[config.mk]
export PLATFORM = ihp-sg13g2
export DESIGN_NAME = sram_access_arbiter_flat
export DESIGN_NICKNAME = d
export VERILOG_FILES = /design/src/rtl/mem_pkg.sv /design/src/rtl/sram_access_arbiter_if.sv /design/src/rtl/arb_priority_sel.sv /design/src/rtl/sram_access_arbiter.sv /design/src/flat_wrapper.sv
export SDC_FILE = /design/constraint.sdc
export NUM_CORES = 1
export LEC_CHECK = 0
export BUFFER_PORTS_ARGS = -buffer_cell sg13g2_buf_4
export CORE_UTILIZATION = 54
export DETAILED_ROUTE_END_ITERATION = 7
export HOLD_SLACK_MARGIN = 0.15
export PLACE_DENSITY = 0.95
export SYNTH_ARGS = -nofsm -noshare
export SYNTH_HDL_FRONTEND = slang
export SYNTH_SLANG_ARGS = --single-unit
[constraint.sdc]
create_clock -name clk -period 7.2 [get_ports clk]
set_clock_uncertainty 0.2 [all_clocks]
set_input_delay 0.36 -clock clk [delete_from_list [all_inputs] [get_ports clk]]
set_output_delay 0.36 -clock clk [all_outputs]
set_load 0.05 [all_outputs]
[src/rtl/mem_pkg.sv]
// Shared types and constants for the SRAM access arbiter: FSM states, grant owners and default limits.
package mem_pkg;

  typedef enum logic [1:0] {
    ST_IDLE = 2'd0,
    ST_ADDR = 2'd1,
    ST_DATA = 2'd2,
    ST_RESP = 2'd3
  } state_t;

  typedef enum logic [1:0] {
    GNT_NONE = 2'd0,
    GNT_INST = 2'd1,
    GNT_DATA = 2'd2
  } gnt_t;

  localparam int STARVE_MAX_DEF = 4;
  localparam int STARVE_W       = 3;

endpackage

[src/rtl/sram_access_arbiter_if.sv]
// Signal bundle between the fetch/data requesters, the arbiter and the external SRAM port.
interface sram_access_arbiter_if #(
  parameter int ADDR_W = 32,
  parameter int DATA_W = 32
);
  // A request is taken on the cycle its *_addr_ok pulses while *_req is high;
  // the matching *_data_ok is a one-cycle pulse carrying read data or store completion.
  logic              inst_req;
  logic [ADDR_W-1:0] inst_addr;
  logic              inst_addr_ok;
  logic              inst_data_ok;
  logic [DATA_W-1:0] inst_rdata;

  logic                data_req;
  logic                data_wr;
  logic [DATA_W/8-1:0] data_wstrb;
  logic [ADDR_W-1:0]   data_addr;
  logic [DATA_W-1:0]   data_wdata;
  logic                data_addr_ok;
  logic                data_data_ok;
  logic [DATA_W-1:0]   data_rdata;

  logic                mem_req;
  logic                mem_wr;
  logic [DATA_W/8-1:0] mem_wstrb;
  logic [ADDR_W-1:0]   mem_addr;
  logic [DATA_W-1:0]   mem_wdata;
  logic                mem_addr_ok;
  logic                mem_data_ok;
  logic [DATA_W-1:0]   mem_rdata;

  modport slave (
    input  inst_req, inst_addr,
    output inst_addr_ok, inst_data_ok, inst_rdata,
    input  data_req, data_wr, data_wstrb, data_addr, data_wdata,
    output data_addr_ok, data_data_ok, data_rdata,
    output mem_req, mem_wr, mem_wstrb, mem_addr, mem_wdata,
    input  mem_addr_ok, mem_data_ok, mem_rdata
  );

  modport master (
    output inst_req, inst_addr,
    input  inst_addr_ok, inst_data_ok, inst_rdata,
    output data_req, data_wr, data_wstrb, data_addr, data_wdata,
    input  data_addr_ok, data_data_ok, data_rdata,
    input  mem_req, mem_wr, mem_wstrb, mem_addr, mem_wdata,
    output mem_addr_ok, mem_data_ok, mem_rdata
  );

endinterface

[src/rtl/arb_priority_sel.sv]
// Combinational winner pick: data has priority unless fetch has been passed over STARVE_MAX times.
module arb_priority_sel
  import mem_pkg::*;
#(
  parameter int STARVE_MAX = STARVE_MAX_DEF
) (
  input  logic                inst_req,
  input  logic                data_req,
  input  logic [STARVE_W-1:0] starve_cnt,
  output gnt_t                gnt
);

  localparam logic [STARVE_W-1:0] STARVE_LIM = STARVE_W'(STARVE_MAX);

  always_comb begin
    gnt = GNT_NONE;
    if (data_req && (!inst_req || (starve_cnt < STARVE_LIM))) begin
      gnt = GNT_DATA;
    end else if (inst_req) begin
      gnt = GNT_INST;
    end
  end

endmodule

[src/rtl/sram_access_arbiter.sv]
// Single-outstanding arbiter sharing one SRAM port between instruction fetch and load/store traffic.
module sram_access_arbiter
  import mem_pkg::*;
#(
  parameter int ADDR_W     = 32,
  parameter int DATA_W     = 32,
  parameter int STARVE_MAX = STARVE_MAX_DEF
) (
  input  logic                  clk,
  input  logic                  reset,
  sram_access_arbiter_if.slave  bus,
  output logic                  busy,
  output state_t                state_o,
  output logic [STARVE_W-1:0]   starve_cnt_o
);

  localparam int                  STRB_W     = DATA_W / 8;
  localparam logic [STARVE_W-1:0] STARVE_LIM = STARVE_W'(STARVE_MAX);

  state_t                state_q, state_d;
  gnt_t                  gnt_q, gnt_d;
  gnt_t                  sel;
  logic [STARVE_W-1:0]   starve_q, starve_d;
  logic                  wr_q, wr_d;
  logic [STRB_W-1:0]     wstrb_q, wstrb_d;
  logic [ADDR_W-1:0]     addr_q, addr_d;
  logic [DATA_W-1:0]     wdata_q, wdata_d;
  logic [DATA_W-1:0]     inst_rdata_q, inst_rdata_d;
  logic [DATA_W-1:0]     data_rdata_q, data_rdata_d;
  logic                  inst_addr_ok_c, data_addr_ok_c;
  logic                  inst_data_ok_c, data_data_ok_c;

  arb_priority_sel #(.STARVE_MAX(STARVE_MAX)) u_sel (
    .inst_req   (bus.inst_req),
    .data_req   (bus.data_req),
    .starve_cnt (starve_q),
    .gnt        (sel)
  );

  always_ff @(posedge clk or posedge reset) begin
    if (reset) begin
      state_q      <= ST_IDLE;
      gnt_q        <= GNT_NONE;
      starve_q     <= '0;
      wr_q         <= 1'b0;
      wstrb_q      <= '0;
      addr_q       <= '0;
      wdata_q      <= '0;
      inst_rdata_q <= '0;
      data_rdata_q <= '0;
    end else begin
      state_q      <= state_d;
      gnt_q        <= gnt_d;
      starve_q     <= starve_d;
      wr_q         <= wr_d;
      wstrb_q      <= wstrb_d;
      addr_q       <= addr_d;
      wdata_q      <= wdata_d;
      inst_rdata_q <= inst_rdata_d;
      data_rdata_q <= data_rdata_d;
    end
  end

  always_comb begin
    state_d        = state_q;
    gnt_d          = gnt_q;
    starve_d       = starve_q;
    wr_d           = wr_q;
    wstrb_d        = wstrb_q;
    addr_d         = addr_q;
    wdata_d        = wdata_q;
    inst_rdata_d   = inst_rdata_q;
    data_rdata_d   = data_rdata_q;
    inst_addr_ok_c = 1'b0;
    data_addr_ok_c = 1'b0;
    inst_data_ok_c = 1'b0;
    data_data_ok_c = 1'b0;
    unique case (state_q)
      ST_IDLE: begin
        if (sel == GNT_DATA) begin
          data_addr_ok_c = 1'b1;
          gnt_d          = GNT_DATA;
          wr_d           = bus.data_wr;
          // Loads never drive byte enables onto the SRAM, whatever the requester presents.
          wstrb_d        = bus.data_wr ? bus.data_wstrb : '0;
          addr_d         = bus.data_addr;
          wdata_d        = bus.data_wdata;
          state_d        = ST_ADDR;
          if (!bus.inst_req)              starve_d = '0;
          else if (starve_q < STARVE_LIM) starve_d = starve_q + 1'b1;
        end else if (sel == GNT_INST) begin
          inst_addr_ok_c = 1'b1;
          gnt_d          = GNT_INST;
          wr_d           = 1'b0;
          wstrb_d        = '0;
          addr_d         = bus.inst_addr;
          wdata_d        = '0;
          starve_d       = '0;
          state_d        = ST_ADDR;
        end
      end
      ST_ADDR: begin
        if (bus.mem_addr_ok) state_d = ST_DATA;
      end
      ST_DATA: begin
        if (bus.mem_data_ok) begin
          if (gnt_q == GNT_INST) inst_rdata_d = bus.mem_rdata;
          else                   data_rdata_d = bus.mem_rdata;
          state_d = ST_RESP;
        end
      end
      ST_RESP: begin
        inst_data_ok_c = (gnt_q == GNT_INST);
        data_data_ok_c = (gnt_q == GNT_DATA);
        gnt_d          = GNT_NONE;
        state_d        = ST_IDLE;
      end
      default: state_d = ST_IDLE;
    endcase
  end

  assign bus.inst_addr_ok = inst_addr_ok_c;
  assign bus.data_addr_ok = data_addr_ok_c;
  assign bus.inst_data_ok = inst_data_ok_c;
  assign bus.data_data_ok = data_data_ok_c;
  assign bus.inst_rdata   = inst_rdata_q;
  assign bus.data_rdata   = data_rdata_q;
  assign bus.mem_req      = (state_q == ST_ADDR);
  assign bus.mem_wr       = wr_q;
  assign bus.mem_wstrb    = wstrb_q;
  assign bus.mem_addr     = addr_q;
  assign bus.mem_wdata    = wdata_q;
  assign busy             = (state_q != ST_IDLE);
  assign state_o          = state_q;
  assign starve_cnt_o     = starve_q;

endmodule

[src/flat_wrapper.sv]
// flat-port wrapper written by rule: the top's interface ports become plain ports
module sram_access_arbiter_flat import mem_pkg::*;
#(
  parameter int ADDR_W     = 32,
  parameter int DATA_W     = 32,
  parameter int STARVE_MAX = STARVE_MAX_DEF
)
  (clk, reset, busy, state_o, starve_cnt_o, bus_inst_req, bus_inst_addr, bus_inst_addr_ok, bus_inst_data_ok, bus_inst_rdata, bus_data_req, bus_data_wr, bus_data_wstrb, bus_data_addr, bus_data_wdata, bus_data_addr_ok, bus_data_data_ok, bus_data_rdata, bus_mem_req, bus_mem_wr, bus_mem_wstrb, bus_mem_addr, bus_mem_wdata, bus_mem_addr_ok, bus_mem_data_ok, bus_mem_rdata);
  sram_access_arbiter_if #(.ADDR_W(ADDR_W), .DATA_W(DATA_W)) bus_i ();
  input  logic clk;
  input  logic reset;
  output logic busy;
  output state_t state_o;
  output logic [STARVE_W-1:0] starve_cnt_o;
  input wire logic [$bits(bus_i.inst_req)-1:0] bus_inst_req;
  input wire logic [$bits(bus_i.inst_addr)-1:0] bus_inst_addr;
  output wire logic [$bits(bus_i.inst_addr_ok)-1:0] bus_inst_addr_ok;
  output wire logic [$bits(bus_i.inst_data_ok)-1:0] bus_inst_data_ok;
  output wire logic [$bits(bus_i.inst_rdata)-1:0] bus_inst_rdata;
  input wire logic [$bits(bus_i.data_req)-1:0] bus_data_req;
  input wire logic [$bits(bus_i.data_wr)-1:0] bus_data_wr;
  input wire logic [$bits(bus_i.data_wstrb)-1:0] bus_data_wstrb;
  input wire logic [$bits(bus_i.data_addr)-1:0] bus_data_addr;
  input wire logic [$bits(bus_i.data_wdata)-1:0] bus_data_wdata;
  output wire logic [$bits(bus_i.data_addr_ok)-1:0] bus_data_addr_ok;
  output wire logic [$bits(bus_i.data_data_ok)-1:0] bus_data_data_ok;
  output wire logic [$bits(bus_i.data_rdata)-1:0] bus_data_rdata;
  output wire logic [$bits(bus_i.mem_req)-1:0] bus_mem_req;
  output wire logic [$bits(bus_i.mem_wr)-1:0] bus_mem_wr;
  output wire logic [$bits(bus_i.mem_wstrb)-1:0] bus_mem_wstrb;
  output wire logic [$bits(bus_i.mem_addr)-1:0] bus_mem_addr;
  output wire logic [$bits(bus_i.mem_wdata)-1:0] bus_mem_wdata;
  input wire logic [$bits(bus_i.mem_addr_ok)-1:0] bus_mem_addr_ok;
  input wire logic [$bits(bus_i.mem_data_ok)-1:0] bus_mem_data_ok;
  input wire logic [$bits(bus_i.mem_rdata)-1:0] bus_mem_rdata;
  assign bus_i.inst_req = bus_inst_req;
  assign bus_i.inst_addr = bus_inst_addr;
  assign bus_inst_addr_ok = bus_i.inst_addr_ok;
  assign bus_inst_data_ok = bus_i.inst_data_ok;
  assign bus_inst_rdata = bus_i.inst_rdata;
  assign bus_i.data_req = bus_data_req;
  assign bus_i.data_wr = bus_data_wr;
  assign bus_i.data_wstrb = bus_data_wstrb;
  assign bus_i.data_addr = bus_data_addr;
  assign bus_i.data_wdata = bus_data_wdata;
  assign bus_data_addr_ok = bus_i.data_addr_ok;
  assign bus_data_data_ok = bus_i.data_data_ok;
  assign bus_data_rdata = bus_i.data_rdata;
  assign bus_mem_req = bus_i.mem_req;
  assign bus_mem_wr = bus_i.mem_wr;
  assign bus_mem_wstrb = bus_i.mem_wstrb;
  assign bus_mem_addr = bus_i.mem_addr;
  assign bus_mem_wdata = bus_i.mem_wdata;
  assign bus_i.mem_addr_ok = bus_mem_addr_ok;
  assign bus_i.mem_data_ok = bus_mem_data_ok;
  assign bus_i.mem_rdata = bus_mem_rdata;
  sram_access_arbiter #(.ADDR_W(ADDR_W), .DATA_W(DATA_W), .STARVE_MAX(STARVE_MAX)) u_core (.clk(clk), .reset(reset), .bus(bus_i), .busy(busy), .state_o(state_o), .starve_cnt_o(starve_cnt_o));
endmodule
==> flow_summary_export.csv, run 1 <==
group,metric,value,unit
run_status,status,"complete, but fails checks",
run_status,violations,"max-fanout violations",
synthesis,yosysTopAreaCell,"dfrbpq_1",
global_routing,grt_pass1_vias,7907,
clocking,clkLatencyLatePin,370,ps
sta,clock.fmax,363,MHz
clocking,cts.sinks,140,
route,drc,0,
synthesis,synth_comb_area_leader,"compound AO/OA/AOI/OAI gates",
power_and_ir_drop,p_sw,1760,uW
synthesis,synth_compound_area_share,16.4,%
setup_path,cp-end-kind,"register",
power_and_ir_drop,power_density,237,nW/um^2
synthesis,syn-mean-instance-area,20.2,um^2
sta,fin_tns_setup,0,ps
synthesis,synth_flop_cell,"dfrbpq_1",
sta,hold_viol_final,0,
synthesis,synthMuxAreaShare,10.0,%
floorplanning,core.rowCount,38,
floorplanning,die-area,33000,um^2
power_and_ir_drop,power.share.clock,20.9,%
route,antenna_left,0,
global_routing,grtUsageTotal,19.7,%
setup_path,rr_endpoint,"u_core.bus.mem_wdata[4]",
min_path,whs_path_depth,1,
finish,utilization,98.0,%
route,wire_per_inst,49.7,um
power_and_ir_drop,irDropWorstVdd,0.00379,V
setup_path,crit_fanout,8,
power_and_ir_drop,p_int,3120,uW
min_path,min_from,"u_core.bus.inst_rdata[13]",
floorplanning,die_h,182,um
floorplanning,start_util,55.2,%
synthesis,yosysSeqAreaShare,59.1,%
clocking,cts_tree,"done",
setup_path,worstPathArrival,2800,ps
route,drt-initial-drc-count,1479,
synthesis,synthSimpleGateAreaFrac,5.11,%
global_routing,antenna_found_initial,0,
finish,finish.instance_area,20600,um^2
finish,syn_to_final_growth,77.5,%
route,metal2Wirelength,25.1,mm
job,maxCapViolCount,0,
setup_path,crit_required,7250,ps
synthesis,synth_cells,574,
synthesis,yosys_warnings,1,
sta,fin_crit_sh,38.3,%
setup_path,reg2reg_slack,4570,ps
sta,rsz0062_at_grt,"no",
power_and_ir_drop,power_frac_seq,35.9,%
finish,final_nets,1289,
power_and_ir_drop,power,4890,uW
min_path,hold-path-endpoint,"u_core.bus.inst_rdata[13]",
route,wirelength,57.6,mm
route,route.metal4.wl,11.3,mm
synthesis,yosysMostFrequentCell,"dfrbpq_1",
setup_path,rr_worst_depth,10,
setup_path,criticalPathCategory,"in2reg",
setup_path,r2r-start,"u_core.state_o[0]",
clocking,cts_made_buffers,49,
synthesis,synth_seq_cells,140,
synthesis,synth_xor_area_share,0,%
floorplanning,ioPinCount,283,
sta,worst_pin_slew,520,ps
route,num_vias,8800,
clocking,cts_root_buf,"buf_8",
route,wl_metal3,21.0,mm
placement,io_buffers,282,
global_routing,grt_overflow,0,
floorplanning,die_w,182,um
setup_path,cp-start-kind,"primary input",
synthesis,yosysUniqueCellTypes,28,
finish,antenna_cells,0,
route,via_per_inst,7.59,
synthesis,synthTopCellsByArea,"dfrbpq_1 59%, mux2_1 9.7%, o21ai_1 8.6%, a221oi_1 4.1%, inv_1 3.3%",
floorplanning,core_region_area,21000,um^2
sta,period_minus_slack,2760,ps
placement,gp_congestion,0.621,
sta,drv_fanout,1,
finish,fill_cells,138,
placement,dpl_cell_area,15600,um^2
floorplanning,n_tap_cell,0,
synthesis,synth_nets,713,
min_path,hold_class,"reg2reg",
global_routing,grt_pass1_wl,71.0,mm
clocking,cts.htree.levels,5,
synthesis,synthDominantCellAreaShare,59.1,%
power_and_ir_drop,leakage,0.362,uW
power_and_ir_drop,combPwrFrac,43.2,%
route,drtPass1Iterations,5,
global_routing,grt_max_degree,17,
finish,layoutNonFillerInstCount,1160,
power_and_ir_drop,sw_frac_of_total,36.1,%
sta,slew_headroom,79.3,%
clocking,cts.path.max_buffers,3,
clocking,postCtsSetupRepairBufs,0,
synthesis,synth_area,11600,um^2
placement,dp_hpwl,25.2,mm
finish,drive_above_1_share,29.1,%
sta,slew_violations,0,
sta,setup_violations,0,
placement,dp_cells,890,
synthesis,netlist_top_cells_count,"140 x dfrbpq_1, 110 x o21ai_1, 70 x inv_1",
clocking,path_clk_slew,30,ps
## worst max-delay path: stages
cell and delay (ps):
dlygate4sd3_1 380, buf_4 110, nand3b_1 220, nor2b_1 490
buf_1 310, buf_1 280, mux2_1 250, dlygate4sd3_1 390
## cell usage in the layout (no fill, tap or decap), types with 5 or more instances in the layout
master | synthesis | layout
and2_1 | 33 | 33
buf_4 | 15 | 282
o21ai_1 | 110 | 110
buf_8 | 6 | 33
buf_16 | 2 | 16
a221oi_1 | 33 | 33
nor2b_1 | 5 | 5
buf_1 | 8 | 87
dfrbpq_1 | 140 | 140
inv_1 | 70 | 82
a22oi_1 | 32 | 32
mux2_1 | 62 | 62
dlygate4sd3_1 | 0 | 209
## stage by stage
step                      setup slack, ps  hold slack (ps)
after floorplan                      4040             87.5
after global placement               5360             84.8
after detailed placement             5250             91.5
after CTS                            4820             1.71
after global routing                 4420              147
final                                4440              138
## cell type report
class,instances,area [um^2],area share [%]
sequential,140,6860,33.3
clock buffer,49,1500,7.30
inverter,71,388,1.88
multi-input combinational,310,3660,17.8
clock inverter,12,65.3,0.317
timing repair buffer,578,8140,39.5
## power groups by stage
stage                     registers (uW)  logic (uW)  clock network [uW]
after floorplan                     2230         401                   0
after global placement              1690        1480                   0
after detailed placement            1700        1520                   0
after CTS                           1700        1890                 946
after global routing                1770        2160                1040
final                               1750        2110                1020
## logic make-up after synthesis
family / Yosys count
DFF: 140
AOI/OAI and AO/OA: 182
muxes: 64
and+or+nand+nor: 64
buffers and inverters: 124
## what timing repair did
item | CTS | global route
gates resized for setup | 0 | 0
endpoints found under the hold margin | 143 | 24
hold buffers | 192 | 17
## per-layer routing
layer	vias to the layer above	part of all wire (%)	GRT usage [%]
Metal2	4278	44	51.9
Metal3	1176	36	25.2
Metal4	54	20	4.90
Metal5	-	0.41	0.382
Metal1	3292	-	-
## sequential cells by signal (all words and copies together) (netlist names)
name	count
u_core.starve_cnt_o	3
u_core.gnt_q	2
u_core.bus.mem_wstrb	4
u_core.bus.mem_wdata	32
u_core.bus.data_rdata	32
u_core.bus.mem_wr	1
u_core.bus.inst_rdata	32
u_core.bus.mem_addr	32
u_core.state_o	2
## worst max path at each step
stage / slack [ps] / from / cells after the start / to
global placement: 5360 / bus_mem_data_ok / 6 / u_core.bus.data_rdata[26]
detailed placement: 5250 / bus_mem_data_ok / 6 / u_core.bus.data_rdata[20]
global route: 4420 / bus_mem_data_ok / 8 / u_core.bus.data_rdata[24]
CTS: 4820 / bus_mem_data_ok / 8 / u_core.bus.data_rdata[23]
floorplan: 4040 / reset / 1 / u_core.bus.data_rdata[0]
finish: 4440 / bus_mem_data_ok / 8 / u_core.bus.data_rdata[24]
Note: power is estimated with default switching activity, not from simulation.
==> run 2: changes to the inputs <==
Settings changed: CORE_UTILIZATION 54 to 45, PLACE_DENSITY 0.95 to 0.85.
Clock period 7.2 ns to 2.25 ns, I/O delays scaled along.
==> run 2 against run 1 <==
Compared with the run above: count of clock-buffer cells in the layout unchanged; the run still ends with max-fanout violations unresolved; final area up 8.3%; non-clock buffer count up 106.
==> flow_summary_export.csv, run 2 (synthesis results as in run 1) <==
group,metric,value,unit
sta,drv_fanout,1,
clocking,cts.path.max_buffers,3,
floorplanning,die_w,196,um
setup_path,criticalPathCategory,"reg2reg",
finish,final_cell_mix,"312 x dlygate4sd3_1, 282 x buf_4, 140 x dfrbpq_1",
setup_path,cp-start-kind,"register",
sta,slew_violations,0,
clocking,cts.sinks,140,
clocking,cts.htree.levels,5,
route,wl_metal3,17.7,mm
global_routing,grt_pass1_wl,57.9,mm
route,route.metal4.wl,4.06,mm
setup_path,crit_fanout,8,
floorplanning,start_util,45.6,%
setup_path,cp-end-kind,"register",
route,num_vias,7757,
clocking,cts_tree,"done",
setup_path,slowest_stage,"dlygate4sd3_1",
sta,fin_tns_setup,0,ps
min_path,whs_path_depth,1,
floorplanning,core.rowCount,42,
sta,worst_pin_slew,403,ps
setup_path,rr_worst_depth,9,
sta,slew_headroom,83.9,%
route,wire_per_inst,36.4,um
global_routing,grt_overflow,0,
sta,clock.fmax,456,MHz
power_and_ir_drop,power_density,677,nW/um^2
global_routing,grt_max_degree,17,
finish,antenna_cells,0,
placement,io_buffers,282,
route,drt-initial-drc-count,831,
route,wirelength,46.1,mm
run_status,status,"complete, but fails checks",
power_and_ir_drop,power,15100,uW
finish,layout_commonest_cell,"dlygate4sd3_1",
power_and_ir_drop,leakage,0.515,uW
route,drc,0,
floorplanning,die_h,196,um
sta,fin_crit_sh,97.4,%
route,via_per_inst,6.13,
min_path,hold_class,"reg2reg",
job,maxCapViolCount,0,
sta,hold_viol_final,0,
sta,whs,126,ps
floorplanning,n_tap_cell,0,
placement,dp_slack,618,ps
run_status,violations,"max-fanout violations",
setup_path,path_cells,"buf_1, nor2_2, inv_1, buf_1, buf_1, buf_1, a221oi_1, a22oi_1, dlygate4sd3_1",
route,antenna_left,0,
global_routing,grt_pass1_vias,7013,
global_routing,grtUsageTotal,13.4,%
clocking,cts_resized,0,
sta,period_minus_slack,2190,ps
setup_path,crit_top_cell,"buf_1",
clocking,cts_made_buffers,49,
sta,setup_violations,0,
finish,syn_to_final_growth,92.2,%
placement,gp_congestion,0.595,
route,metal2Wirelength,24.4,mm
floorplanning,die-area,38300,um^2
clocking,path_clk_slew,30,ps
clocking,cts_root_buf,"buf_8",
route,drtPass1Iterations,5,
power_and_ir_drop,irDropWorstVdd,0.0108,V
placement,dp_hpwl,24.1,mm
sta,layout_setup_ws,59.0,ps
setup_path,worstPathArrival,2240,ps
finish,drive_above_1_share,26.9,%
floorplanning,core_region_area,25500,um^2
floorplanning,ioPinCount,283,
setup_path,max_stage_delay,400,ps
finish,final_nets,1395,
setup_path,crit_required,2300,ps
clocking,clkLatencyLatePin,370,ps
global_routing,antenna_found_initial,0,
==> run 2: cell type report <==
| cell class | count | area [um^2] |
|---|---|---|
| timing repair buffer | 684 | 9850 |
| sequential | 140 | 6860 |
| multi-input combinational | 310 | 3660 |
| fill | 640 | 3130 |
| clock buffer | 49 | 1500 |
| inverter | 71 | 390 |
| clock inverter | 12 | 65.3 |
==> run 2: critical path, delay by kind of cell, from the launching register on <==
kind	cells	cell delay [ps]
flip-flops	1	190
AO/OA/AOI/OAI	2	300
buffers and inverters	6	1220
AND/OR/NAND/NOR	1	140
==> run 2: metrics by stage <==
step	util, %	std cells	area, um^2
after floorplan	-	574	11600
after global placement	61.5	893	15700
after detailed placement	61.5	893	15700
after CTS	80.2	1149	20400
after global routing	87.7	1266	22300
final	87.7	1266	22300
==> run 2: path summary, 6_finish.rpt <==
check,startpoint,slack (ps),end
setup reg to reg,u_core.state_o[1],60,u_core.bus.mem_addr[23]
hold / removal,u_core.bus.inst_rdata[4],130,u_core.bus.inst_rdata[4]
max in group asynchronous,reset,890,u_core.bus.data_rdata[11]
setup / recovery,u_core.state_o[1],60,u_core.bus.mem_addr[23]
min in group asynchronous,reset,200,u_core.bus.mem_addr[4]
hold reg to reg,u_core.bus.inst_rdata[4],130,u_core.bus.inst_rdata[4]
==> run 2: power by group <==
group | internal, uW | total (uW) | switching (uW)
registers | 4950 | 5500 | 547
clock network | 2120 | 3110 | 989
logic | 3030 | 6510 | 3480
total | 10100 | 15100 | 5020
==> run 2: layer usage <==
metal / share of wire (%) / GRT usage (%) / vias up
Metal1: - / - / 3503
Metal4: 8.8 / 1.39 / 2
Metal5: 0.0087 / 0 / -
Metal2: 53 / 35.8 / 3770
Metal3: 38 / 18.8 / 482
==> run 2: what timing repair did <==
| item | in CTS | in global routing |
|---|---|---|
| hold buffers | 195 | 117 |
| hold endpoints to repair | 166 | 97 |
| setup buffers | 0 | 0 |
==> run 3: changes to the inputs <==
Settings changed: CAP_MARGIN from default to 40, CORE_ASPECT_RATIO from default to 0.75.
==> run 3 against run 2 <==
Compared with the run above: sequential cell count is the same; final area is 0.26% higher; routed wire length increased by 7.4%; final cell count rose by 0.16%; power up 0.61%; the flow still finishes with violations (max-fanout violations); count of clock-buffer cells in the layout unchanged; critical endpoint is now u_core.bus.data_rdata[22]; sequential power grew 1%; utilization rose by 1.3 points; global-route usage is 0.46 points higher.
==> flow_summary_export.csv, run 3 (synthesis results as in run 1) <==
group,metric,value,unit
global_routing,grt_pass1_vias,7053,
power_and_ir_drop,p_int,10100,uW
sta,drv_fanout,1,
power_and_ir_drop,combPwrFrac,42.9,%
setup_path,cp.depth,6,
finish,layoutNonFillerInstCount,1268,
power_and_ir_drop,irDropWorstVdd,0.00903,V
setup_path,criticalPathCategory,"reg2reg",
sta,clock.fmax,455,MHz
finish,fill_cells,553,
placement,gp_congestion,0.603,
sta,slew_violations,0,
setup_path,slowest_stage,"dlygate4sd3_1",
global_routing,grt_max_degree,17,
setup_path,cp-end-kind,"register",
finish,final_cell_mix,"317 x dlygate4sd3_1, 282 x buf_4, 140 x dfrbpq_1",
setup_path,cp-start-kind,"register",
power_and_ir_drop,p_sw,5150,uW
route,wire_per_inst,39.1,um
floorplanning,core.rowCount,36,
floorplanning,ioPinCount,283,
finish,syn_to_final_growth,92.7,%
placement,dp_cells,890,
finish,final_nets,1397,
sta,layout_setup_ws,52.0,ps
floorplanning,n_tap_cell,0,
route,top_layer,"Metal5",
floorplanning,core_region_area,25100,um^2
sta,worst_pin_slew,431,ps
finish,layout_commonest_cell,"dlygate4sd3_1",
run_status,violations,"max-fanout violations",
min_path,whs_path_depth,2,
sta,slew_headroom,82.8,%
clocking,cts.sinks,140,
setup_path,path_cells,"buf_1, nand3b_1, nor2b_1, buf_1, mux2_1, dlygate4sd3_1",
global_routing,grt_overflow,0,
placement,dp_hpwl,24.5,mm
route,drtPass1Iterations,7,
clocking,clkLatencyLatePin,360,ps
finish,regArea,6860,um^2
clocking,path_clk_slew,30,ps
floorplanning,start_util,46.2,%
floorplanning,die_h,174,um
power_and_ir_drop,leakage,0.506,uW
setup_path,critical_path_buf_inv_count,3,
placement,dp_slack,562,ps
setup_path,cpLargestDelayFamily,"buffers and inverters",
power_and_ir_drop,power,15200,uW
route,metal2Wirelength,25.2,mm
placement,dpl_cell_area,15600,um^2
route,drt-initial-drc-count,806,
setup_path,crit_required,2300,ps
finish,antenna_cells,0,
placement,io_buffers,282,
route,route.metal4.wl,4.82,mm
clocking,cts.path.max_buffers,3,
floorplanning,die-area,38400,um^2
finish,multi_input_area,3660,um^2
route,antenna_left,0,
clocking,cts.htree.levels,5,
route,via_per_inst,6.46,
route,wl_metal3,19.4,mm
power_and_ir_drop,power.share.clock,20.6,%
sta,hold_viol_final,0,
global_routing,grtUsageTotal,13.9,%
sta,fin_crit_sh,97.7,%
global_routing,antenna_found_initial,0,
clocking,cts_made_buffers,49,
min_path,hold_class,"reg2reg",
setup_path,crit_fanout,8,
setup_path,worstPathArrival,2250,ps
route,wirelength,49.5,mm
power_and_ir_drop,power_density,679,nW/um^2
power_and_ir_drop,power_frac_seq,36.5,%
floorplanning,die_w,221,um
clocking,cts_root_buf,"buf_8",
job,maxCapViolCount,0,
setup_path,max_stage_delay,400,ps
setup_path,crit_top_cell,"buf_1",
clocking,cts_tree,"done",
setup_path,rr_worst_depth,6,
finish,drive_above_1_share,26.8,%
route,drc,0,
finish,finish.instance_area,22400,um^2
run_status,status,"complete, but fails checks",
sta,period_minus_slack,2200,ps
sta,setup_violations,0,
global_routing,grt_pass1_wl,59.8,mm
route,num_vias,8186,
power_and_ir_drop,sw_frac_of_total,33.9,%
==> run 3: cell types whose count changed in the layout (fill, tap and decap cells not counted), sizes merged <==
cell / change
buf: -3
dlygate4sd3: +5
==> run 3: cell type report <==
cell class | instances | share of cell area (%)
Multi-Input combinational cell | 310 | 16.4
Timing Repair Buffer | 686 | 44.2
Clock inverter | 12 | 0.292
Inverter | 71 | 1.74
Clock buffer | 49 | 6.72
Sequential cell | 140 | 30.6
==> run 3: power by group through the flow <==
stage	Sequential, uW	Combinational (uW)	Clock, uW
after CTS	5440	5670	3040
after global routing	5630	6770	3240
after floorplan	7110	1280	0
final	5560	6520	3130
after detailed placement	5430	4840	0
after global placement	5430	4770	0
==> run 3: final timing paths <==
kind,start,endpoint,slack [ps]
setup / recovery,u_core.state_o[1],u_core.bus.data_rdata[22],50
hold / removal,u_core.bus.mem_wstrb[1],u_core.bus.mem_wstrb[1],120
setup reg to reg,u_core.state_o[1],u_core.bus.data_rdata[22],50
hold reg to reg,u_core.bus.mem_wstrb[1],u_core.bus.mem_wstrb[1],120
max in group asynchronous,reset,u_core.bus.mem_wdata[29],830
min in group asynchronous,reset,u_core.bus.mem_wdata[2],200
==> run 3: timing repair <==
| item | 4_1_cts | 5_1_grt |
|---|---|---|
| hold buffers | 193 | 124 |
| setup endpoints to repair | 0 | 1 |
| endpoints found under the hold margin | 167 | 103 |
| setup buffers | 0 | 0 |
| gates resized for setup | 0 | 1 |
==> run 3: routing by layer <==
metal / global-route usage, % / vias to the layer above
Metal1: - / 3519
Metal5: 0 / -
Metal4: 0.907 / 17
Metal3: 20.7 / 633
Metal2: 35.6 / 4017
==> run 3: tightest hold or removal path, delay by kind of cell, from the launching register on <==
kind	cells	cell delay [ps]
AO/OA/AOI/OAI	2	90
flip-flops	1	190
==> run 3: through the flow <==
step	setup TNS (ps)	util (%)	hold WS, ps
finish	0	89.0	120
floorplan	0	-	17.4
CTS	0	81.0	-273
global placement	0	62.2	83.2
global route	-30.8	89.0	122
detailed placement	0	62.2	89.5
